===== config.mk =====
export PLATFORM = ihp-sg13g2
export DESIGN_NAME = result_writeback
export DESIGN_NICKNAME = d
export VERILOG_FILES = /design/src/rtl/sc_pkg.sv /design/src/rtl/result_fifo.sv /design/src/rtl/result_writeback.sv
export SDC_FILE = /design/constraint.sdc
export NUM_CORES = 2
export LEC_CHECK = 0
export BUFFER_PORTS_ARGS = -buffer_cell sg13g2_buf_2
export CAP_MARGIN = 15
export CORE_ASPECT_RATIO = 0.7
export CORE_UTILIZATION = 55
export CTS_BUF_LIST = sg13g2_buf_16
export CTS_CLUSTER_SIZE = 7
export DETAILED_ROUTE_END_ITERATION = 8
export GPL_ROUTABILITY_DRIVEN = 0
export HOLD_SLACK_MARGIN = 0.12
export PLACE_DENSITY = 0.8
export SLEW_MARGIN = 10
export SYNTH_ARGS = -nofsm -noshare
export SYNTH_HDL_FRONTEND = slang
export SYNTH_HIERARCHICAL = 1
export SYNTH_SLANG_ARGS = --single-unit

===== constraint.sdc =====
create_clock -name iClk -period 1.2 [get_ports iClk]
set_input_delay 0.12 -clock iClk [delete_from_list [all_inputs] [get_ports iClk]]
set_output_delay 0.12 -clock iClk [all_outputs]
set_load 0.02 [all_outputs]

===== src/rtl/sc_pkg.sv =====
// Shared constants and helpers for the SC PE-cube result write-back path.
package sc_pkg;

    localparam int RESULT_W       = 8;
    localparam int RESULT_NUM     = 27;
    localparam int WORDS_PER_SET  = 7;
    localparam int BYTES_PER_WORD = 4;
    localparam int SEL_W          = 3;
    localparam int IDX_W          = 5;

    // Byte j of output word sel comes from FIFO 4*sel+j.
    function automatic logic [IDX_W-1:0] fifoIndex(input logic [SEL_W-1:0] sel,
                                                   input logic [1:0]       j);
        return {sel, j};
    endfunction

endpackage


===== src/rtl/result_fifo.sv =====
// Synchronous FIFO with registered read; dout holds until the next pop and
// an underflowing pop returns zero.
module result_fifo #(
    parameter int DEPTH = 4,
    parameter int WIDTH = 8
) (
    input  logic             clk,
    input  logic             rst,
    input  logic             push_i,
    input  logic [WIDTH-1:0] din_i,
    input  logic             pop_i,
    output logic [WIDTH-1:0] dout_o,
    output logic             full_o,
    output logic             empty_o,
    output logic             overflow_o,
    output logic             underflow_o
);

    localparam int AW = $clog2(DEPTH);

    logic [WIDTH-1:0] mem_q [DEPTH];
    logic [AW-1:0]    wrPtr_q, rdPtr_q;
    logic [AW:0]      count_q, count_d;
    logic [WIDTH-1:0] dout_q;
    logic             doPush, doPop;

    assign empty_o     = (count_q == '0);
    assign full_o      = (count_q == (AW+1)'(DEPTH));
    assign doPop       = pop_i & ~empty_o;
    // A full FIFO still accepts a push when a pop frees a slot in the same cycle.
    assign doPush      = push_i & (~full_o | pop_i);
    assign overflow_o  = push_i & full_o & ~pop_i;
    assign underflow_o = pop_i & empty_o;
    assign dout_o      = dout_q;

    always_comb begin
        count_d = count_q;
        case ({doPush, doPop})
            2'b10:   count_d = count_q + 1'b1;
            2'b01:   count_d = count_q - 1'b1;
            default: count_d = count_q;
        endcase
    end

    always_ff @(posedge clk) begin
        if (doPush) begin
            mem_q[wrPtr_q] <= din_i;
        end
    end

    always_ff @(posedge clk) begin
        if (rst) begin
            wrPtr_q <= '0;
            rdPtr_q <= '0;
            count_q <= '0;
            dout_q  <= '0;
        end else begin
            count_q <= count_d;
            if (doPush) begin
                wrPtr_q <= wrPtr_q + 1'b1;
            end
            if (doPop) begin
                rdPtr_q <= rdPtr_q + 1'b1;
            end
            if (pop_i) begin
                dout_q <= doPop ? mem_q[rdPtr_q] : '0;
            end
        end
    end

endmodule


===== src/rtl/result_writeback.sv =====
// Buffers per-PE results in FIFOs and packs four results per 32-bit word
// onto the output RAM write port under controller sequencing.
module result_writeback
    import sc_pkg::*;
#(
    parameter int RESULT_NUM = sc_pkg::RESULT_NUM,
    parameter int RESULT_W   = sc_pkg::RESULT_W,
    parameter int FIFO_DEPTH = 4,
    parameter int RAM_DEPTH  = 2048
) (
    input  logic                           iClk,
    input  logic                           iRst,
    input  logic [RESULT_NUM-1:0]          iResultValid,
    input  logic [RESULT_NUM*RESULT_W-1:0] iResult,
    output logic                           oAllResultFifoHasData,
    input  logic [RESULT_NUM-1:0]          iResultRdEn,
    input  logic                           iWriteEn,
    input  logic [$clog2(RAM_DEPTH)-1:0]   iAddrWr,
    input  logic [SEL_W-1:0]               iResultFifoSel,
    output logic                           oRamWe,
    output logic [$clog2(RAM_DEPTH)-1:0]   oRamAddr,
    output logic [31:0]                    oRamWData,
    output logic                           oOverflow,
    output logic                           oUnderflow
);

    localparam int AW      = $clog2(RAM_DEPTH);
    localparam int PAD_NUM = (1 << SEL_W) * BYTES_PER_WORD;

    logic [RESULT_NUM-1:0] fifoFull, fifoEmpty, fifoOvf, fifoUnf;
    logic [RESULT_W-1:0]   fifoDout   [RESULT_NUM];
    logic [RESULT_W-1:0]   paddedDout [PAD_NUM];
    logic                  unusedFull;

    logic          ramWe_q;
    logic [AW-1:0] ramAddr_q;
    logic [31:0]   ramWData_q, ramWData_d;
    logic          overflow_q, overflow_d, underflow_q, underflow_d;

    for (genvar n = 0; n < RESULT_NUM; n++) begin : gFifo
        result_fifo #(.DEPTH(FIFO_DEPTH), .WIDTH(RESULT_W)) uFifo (
            .clk         (iClk),
            .rst         (iRst),
            .push_i      (iResultValid[n]),
            .din_i       (iResult[n*RESULT_W +: RESULT_W]),
            .pop_i       (iResultRdEn[n]),
            .dout_o      (fifoDout[n]),
            .full_o      (fifoFull[n]),
            .empty_o     (fifoEmpty[n]),
            .overflow_o  (fifoOvf[n]),
            .underflow_o (fifoUnf[n])
        );
    end

    // Indices past the last PE read as zero so sel 6 and 7 pad cleanly.
    for (genvar p = 0; p < PAD_NUM; p++) begin : gPad
        if (p < RESULT_NUM) begin : gReal
            assign paddedDout[p] = fifoDout[p];
        end else begin : gZero
            assign paddedDout[p] = '0;
        end
    end

    assign unusedFull            = ^fifoFull;
    assign oAllResultFifoHasData = &(~fifoEmpty);

    always_comb begin
        ramWData_d = '0;
        for (int j = 0; j < BYTES_PER_WORD; j++) begin
            ramWData_d[j*RESULT_W +: RESULT_W] = paddedDout[fifoIndex(iResultFifoSel, 2'(j))];
        end
        overflow_d  = overflow_q  | (|fifoOvf);
        underflow_d = underflow_q | (|fifoUnf);
    end

    always_ff @(posedge iClk) begin
        if (iRst) begin
            ramWe_q     <= 1'b0;
            ramAddr_q   <= '0;
            ramWData_q  <= '0;
            overflow_q  <= 1'b0;
            underflow_q <= 1'b0;
        end else begin
            ramWe_q     <= iWriteEn;
            overflow_q  <= overflow_d;
            underflow_q <= underflow_d;
            if (iWriteEn) begin
                ramAddr_q  <= iAddrWr;
                ramWData_q <= ramWData_d;
            end
        end
    end

    assign oRamWe     = ramWe_q;
    assign oRamAddr   = ramAddr_q;
    assign oRamWData  = ramWData_q;
    assign oOverflow  = overflow_q;
    assign oUnderflow = underflow_q;

endmodule


## Word-level counts from Yosys, hierarchy flattened

Memory sizes are Yosys's and may differ from the RTL's. A register that Yosys moved wholly into a read port is not among the register bits.
Index checks and enable logic that the tools add are counted.

| storage, ports and cells | value |
|---|---|
| logic and storage cells | 814 |
| bits in writable memories | 864 |
| register bits | 451 |
| input port bits | 287 |
| memories | 27 |

Memory list:

| name | words | width | rd ports | clocked after Yosys merged registers in | wr ports | RTL line | RTL |
|---|---|---|---|---|---|---|---|
| gFifo[0].uFifo.mem_q | 4 | 8 | 1 | 1 | 1 | result_fifo.sv:21 | `logic [WIDTH-1:0] mem_q [DEPTH];` |
| gFifo[10].uFifo.mem_q | 4 | 8 | 1 | 1 | 1 | result_fifo.sv:21 |  |
| gFifo[11].uFifo.mem_q | 4 | 8 | 1 | 1 | 1 | result_fifo.sv:21 |  |
| gFifo[12].uFifo.mem_q | 4 | 8 | 1 | 1 | 1 | result_fifo.sv:21 |  |
| gFifo[13].uFifo.mem_q | 4 | 8 | 1 | 1 | 1 | result_fifo.sv:21 |  |
| gFifo[14].uFifo.mem_q | 4 | 8 | 1 | 1 | 1 | result_fifo.sv:21 |  |
| 21 more memories | n/a | n/a | n/a | n/a | n/a | n/a |  |

| operators by class | value |
|---|---|
| equal/unequal tests | 81 |
| magnitude comparators | 4 |
| reductions and logical operators | 57 |
| add/sub/neg operators | 108 |
| mux-type cells | 174 |
| bitwise gates (word level) | 250 |

Operator list:

| operator | count |
|---|---|
| 8-bit two-way mux | 35 |
| 3-bit one-hot mux with 2 select lines | 27 |
| 8-bit binary-select mux with 5-bit select | 4 |
| 1-bit AND | 135 |
| 2-bit by 1-bit adder with 2-bit output, second input constant | 54 |
| 2-bit two-way mux | 54 |
| 3-bit by 1-bit adder with 3-bit output, second input constant | 27 |
| 3-bit equality test, second input constant | 27 |
| 3-bit zero test | 27 |
| 1-bit inverter | 81 |
| 3-bit by 1-bit subtractor with 3-bit output, second input constant | 27 |
| 2-bit by 1-bit equality test with 1-bit output, second input constant | 27 |
| 2-bit equality test, second input constant | 27 |
| 1-bit two-way mux | 54 |
| 2-bit nonzero test | 27 |
| 27-bit OR reduction | 2 |
| 1-bit OR | 29 |
| 27-bit inverter | 1 |
| 27-bit AND reduction | 1 |
| 6-bit >= comparator, second input constant | 4 |
| 5-bit inverter with 6-bit output | 4 |

## Depth between registers and ports, before layout

| depth | value |
|---|---|
| word-level depth | 6 |
| mapped depth | 8 |
| mapped depth without buffers | 7 |

## By module

The synthesis kept the hierarchy.

By module, submodules not included:

| module | cells an instance | sequential area each (um2) | instances | area each (um2) |
|---|---|---|---|---|
| result_fifo | 170 | 2400.5 | 27 | 4129.6 |
| result_writeback | 410 | 2253.5 | 1 | 6941.0 |

## Worst setup path before layout

OpenSTA, ideal clock, no wires.

| path | value |
|---|---|
| path type | register to register |
| from | reg gFifo[0].uFifo.count_q[0] |
| to | mem gFifo[0].uFifo.mem_q[2][0] |
| period minus slack after synthesis | 0.980 ns |
| path buffers | 0 |
| arrival | 0.858 ns |
| data required time | 1.078 ns |
| path slack | 0.220 ns |
| library setup time | 0.122 ns |
| cell stages (with the launch flop) | 4 |
| cell sequence | dfrbpq_1 nor4_2 nor4_2 mux2_1 |

| on the way | value |
|---|---|
| longest elaborated chain between the ends | 6 |

Ends and longest elaborated chain:

| what | RTL line | RTL |
|---|---|---|
| from (decl) | result_fifo.sv:23 | `logic [AW:0] count_q, count_d;` |
| from (signal assigned) | result_fifo.sv:58 | `count_q <= count_d;` |
| 3-bit equality test | result_fifo.sv:28 | `assign full_o = (count_q == (AW+1)'(DEPTH));` |
| 1-bit inverter | result_fifo.sv:31 | `assign doPush = push_i & (~full_o \| pop_i);` |
| 1-bit OR | result_fifo.sv:31 |  |
| 1-bit AND | result_fifo.sv:31 |  |
| 1-bit two-way mux | result_fifo.sv:46 | `if (doPush) begin` |
| 1-bit two-way mux (not written as such) | result_fifo.sv:47 | `mem_q[wrPtr_q] <= din_i;` |
| to (decl) | result_fifo.sv:21 |  |

Every way passes these cells.

## Worst setup path after layout

| path | value |
|---|---|
| from | reg gFifo[13].uFifo.count_q[0] |
| to | out oAllResultFifoHasData |

| on the way | value |
|---|---|
| longest elaborated chain between the ends | 3 |

Ends and longest elaborated chain:

| what | RTL line | RTL |
|---|---|---|
| from (decl) | result_fifo.sv:23 |  |
| from (signal assigned) | result_fifo.sv:58 |  |
| 3-bit zero test | result_fifo.sv:27 | `assign empty_o = (count_q == '0);` |
| via fifoEmpty[13] | result_writeback.sv:30 | `logic [RESULT_NUM-1:0] fifoFull, fifoEmpty, fifoOvf, fifoUnf;` |
| 27-bit inverter | result_writeback.sv:65 | `assign oAllResultFifoHasData = &(~fifoEmpty);` |
| 27-bit AND reduction | result_writeback.sv:65 |  |
| to (decl) | result_writeback.sv:15 | `output logic oAllResultFifoHasData,` |

The timed path passes the listed nets, and every way through them passes these cells.

==> summary.md <==
| Metric | Value |
|---|---|
| Result of the run | complete, but fails checks |
| Failing checks | max-fanout violations, negative setup slack |
| Largest vdd supply drop | 0.01670 V |
| IO Port Bufs | 333 |
| Shortest clock period the worst path allows after layout | 1.676 ns |
| Number of rows created at floorplan | 102 |
| Post-layout power | 133200 uW |
| Routed wire length | 244700 um |
| Ranking of synthesized cells by area | sg13g2_dfrbpq_1 57%, sg13g2_mux2_1 15%, sg13g2_mux4_1 6.9% |
| Max Transition Viols Final | 0 |
| Final routed wire length divided by cell count | 32.07 um |
| Slowest stage delay, CP | 0.23 ns |
| Synthesized cell area | 118400 um^2 |
| Remaining routing DRC violations | 0 |
| Antenna viol nets, final | 0 |
| Standby leakage power | 5.207 uW |
| DIE WIDTH | 589.7 um |
| Unrepaired setup endpoints after global routing | yes |
| Combined global-route utilization of all metal layers | 12.27% |
| Die Height | 423.3 um |
| Total cell area at the placement stage | 133200 um^2 |
| Path class of the lowest-slack min-delay path | in2reg |
| Detailed router's first-iteration violation count | 2471 |
| Startpoint kind of the worst setup timing path | flop |
| Design Area, Final | 151600 um^2 |
| Share of the yosys chip area belonging to registers | 56.62% |
| Metal4 track demand over resource in global routing | 0.3698% |
| Via-per-instance ratio | 6.003 |
| CTS tree | done |
| Count of synthesis-stage warnings from yosys | 30 |
| Number of buffers on the longest clock path | 4 |
| Proportion of netlist area held by the largest area contributor | 56.62% |
| Share of cells above drive strength 1 | 14.00% |
| Via count of the first global-routing pass | 47980 |
| Post-Synthesis Cells | 5000 |
| Total number of vias | 45810 |
| Metal3 routing resource usage after global routing | 19.93% |
| Gr busiest metal | Metal2 |
| Maximum level of the CTS H-tree | 5 |
| Maximum fanout encountered on the critical timing path | 3 |
| Cell taking the most area after synthesis | sg13g2_dfrbpq_1 |
| Wire length of the first global-routing pass | 362000 um |
| I/O pins | 334 |
| Endpoint kind of the worst setup timing path | output port |
| Worst Tran Pin Value | 0.4752 ns |
| Clock network latency to the later pin of the worst-skew pair | 0.44 ns |
| Pwr/cell area | 878.6 nW/um^2 |
| Cell chosen for the clock root | sg13g2_buf_16 |
| Antenna Diode Count | 0 |
| Post-synthesis register bit count | 1369 |
| Area delta synth->final | 28.03% |
| Worst Path Required | 1.08 ns |
| Max-fanout violation count | 1 |
| Antenna violations before repair | 3 |
| Share of the cycle needed by the critical path after routing | 139.7% |
| Length of the first detailed-routing pass in iterations | 5 |
| Commonest cells after routing, fill and taps aside | 1369 x sg13g2_tiehi, 1360 x sg13g2_dfrbpq_1, 979 x sg13g2_mux2_1, 446 x sg13g2_buf_2, 371 x sg13g2_buf_1 |
| Core box area | 213600 um^2 |
| Grt Metal2 use | 29.61% |
| Starting density of the core | 55.46% |
| Well tap count | 0 |
| Clk pin slew, worst setup/hold paths | 0.03 ns |
| Number of nets in the finished design | 7915 |
| Max capacitance violation total | 0 |
| Total negative setup slack | -0.7307 ns |
| Global route total overflow | 0 |
| Post-layout worst setup margin | -0.4763 ns |
| Post-synthesis average cell area | 23.69 um^2 |
| Register area | 67080 um^2 |
| Post-place setup slack | -0.4655 ns |
| Critical-path cell list | nor3_2 -> nor4_2 -> buf_4 -> nand3_1 -> nor2_2 -> buf_8 |
| Distinct cells, synth | 34 |
| Maximum clock frequency | 0.5965 GHz |
| Top_reg_cell synth | sg13g2_dfrbpq_1 |
| Final hold violation count | 0 |
| Slowest cell on crit path | sg13g2_nor4_2 |
| Maximum number of pins on one net before global-route repair | 17 |
| Worst clock skew | 0.01947 ns |
| Num CTS Buffers | 245 |
| Worst slew slack as a fraction of its limit | 81.05% |
| Critical path data arrival time | 1.56 ns |
| Final HPWL from detailed placement | 179400 um |
| Clock sink count | 1369 |
| Multi-input logic area | 46540 um^2 |
| Die area | 249600 um^2 |
| Final-layout fill cell count | 8371 |
| Most common library cell in the layout ignoring fill and taps | sg13g2_tiehi |
| Final setup violation count | 14 |
| CP Class | reg2out |
## logic make-up (layout without fill, tap and decap cells)
| kind of cell | count (synthesis) | count (layout) | share of synthesized area (%) |
|---|---|---|---|
| DFF | 1369 | 1369 | 56.62 |
| muxes | 1195 | 1195 | 21.95 |
| and+or+nand+nor | 1179 | 1179 | 9.745 |
| AOI/OAI and AO/OA | 701 | 701 | 6.651 |
| buffers and inverters | 474 | 1764 | 4.201 |
| xor gates and xnor gates | 54 | 54 | 0.6618 |
| other | 28 | 1369 | 0.1716 |
## through the flow
step | cells | utilization, % | hold slack (ns)
global route | 7631 | 71.00 | 0.1266
floorplan | 6341 | - | 0.2258
finish | 7631 | 71.00 | 0.2124
detailed placement | 6973 | 62.37 | 0.2979
CTS | 7591 | 70.62 | 0.1214
global placement | 6971 | 62.36 | 0.2919
## state kept, by name, summed over array words and instances (netlist names), 11 cells and up, named ones only
name,flops
gFifo.uFifo/rdPtr_q,54
gFifo.uFifo/mem_q,864
gFifo.uFifo/count_q,81
oRamAddr,11
oRamWData,32
gFifo.uFifo/dout_o,216
gFifo.uFifo/wrPtr_q,54
## area by class of cell
class	instances	share of cell area [%]
flip-flops and latches	1369	44.24
tie cells	1369	6.552
repair buffers	1325	10.35
clock inverters	1	0.007179
multi-input cells	3129	30.69
clock buffers	249	7.448
inverters	189	0.7167
## layer usage
| metal | routed length [um] | vias to the layer above |
|---|---|---|
| Metal5 | 104 | - |
| Metal4 | 8359 | 21 |
| Metal3 | 108700 | 1242 |
| Metal2 | 127500 | 21290 |
| Metal1 | - | 23260 |
## power by group
part,internal (uW),total (uW),switching [uW]
clock,30100,44600,14500
sequential,72400,75500,3150
combinational,7880,13100,5220
## timing repair
action                     in CTS  in global routing
setup endpoints to repair     202                401
gates cloned                    0                  0
hold endpoints to repair     1192                  0
setup buffers                  31                 41
hold buffers                  339                  0
pin swaps                      42                 47
gates resized for setup        33                 80
## worst paths after layout
kind	start	end	slack (ns)	cells after the start
max	gFifo[13].uFifo/count_q[0]	oAllResultFifoHasData	-0.48	6
min	iRst	oRamWData[23]	0.21	5
max reg2reg	gFifo[13].uFifo/count_q[0]	gFifo[13].uFifo/mem_q[0][3]	-0.01	7
min reg2reg	oRamWData[23]	oRamWData[23]	0.31	2
## Yosys cell counts, types with 86 or more instances
master,count
sg13g2_nor2_1,168
sg13g2_and2_1,324
sg13g2_buf_4,86
sg13g2_a221oi_1,91
sg13g2_inv_1,159
sg13g2_a21o_1,270
sg13g2_dfrbpq_1,1369
sg13g2_nand2b_1,108
sg13g2_a21oi_1,181
sg13g2_buf_1,124
sg13g2_mux2_1,979
sg13g2_mux4_1,216
sg13g2_o21ai_1,135
## critical path, delay by kind of cell, from the launching register on
family | cells | cell delay [ns]
and+or+nand+nor | 4 | 0.64
buffers and inverters | 2 | 0.29
DFF | 1 | 0.19
Power figures use the tool's default switching activity.
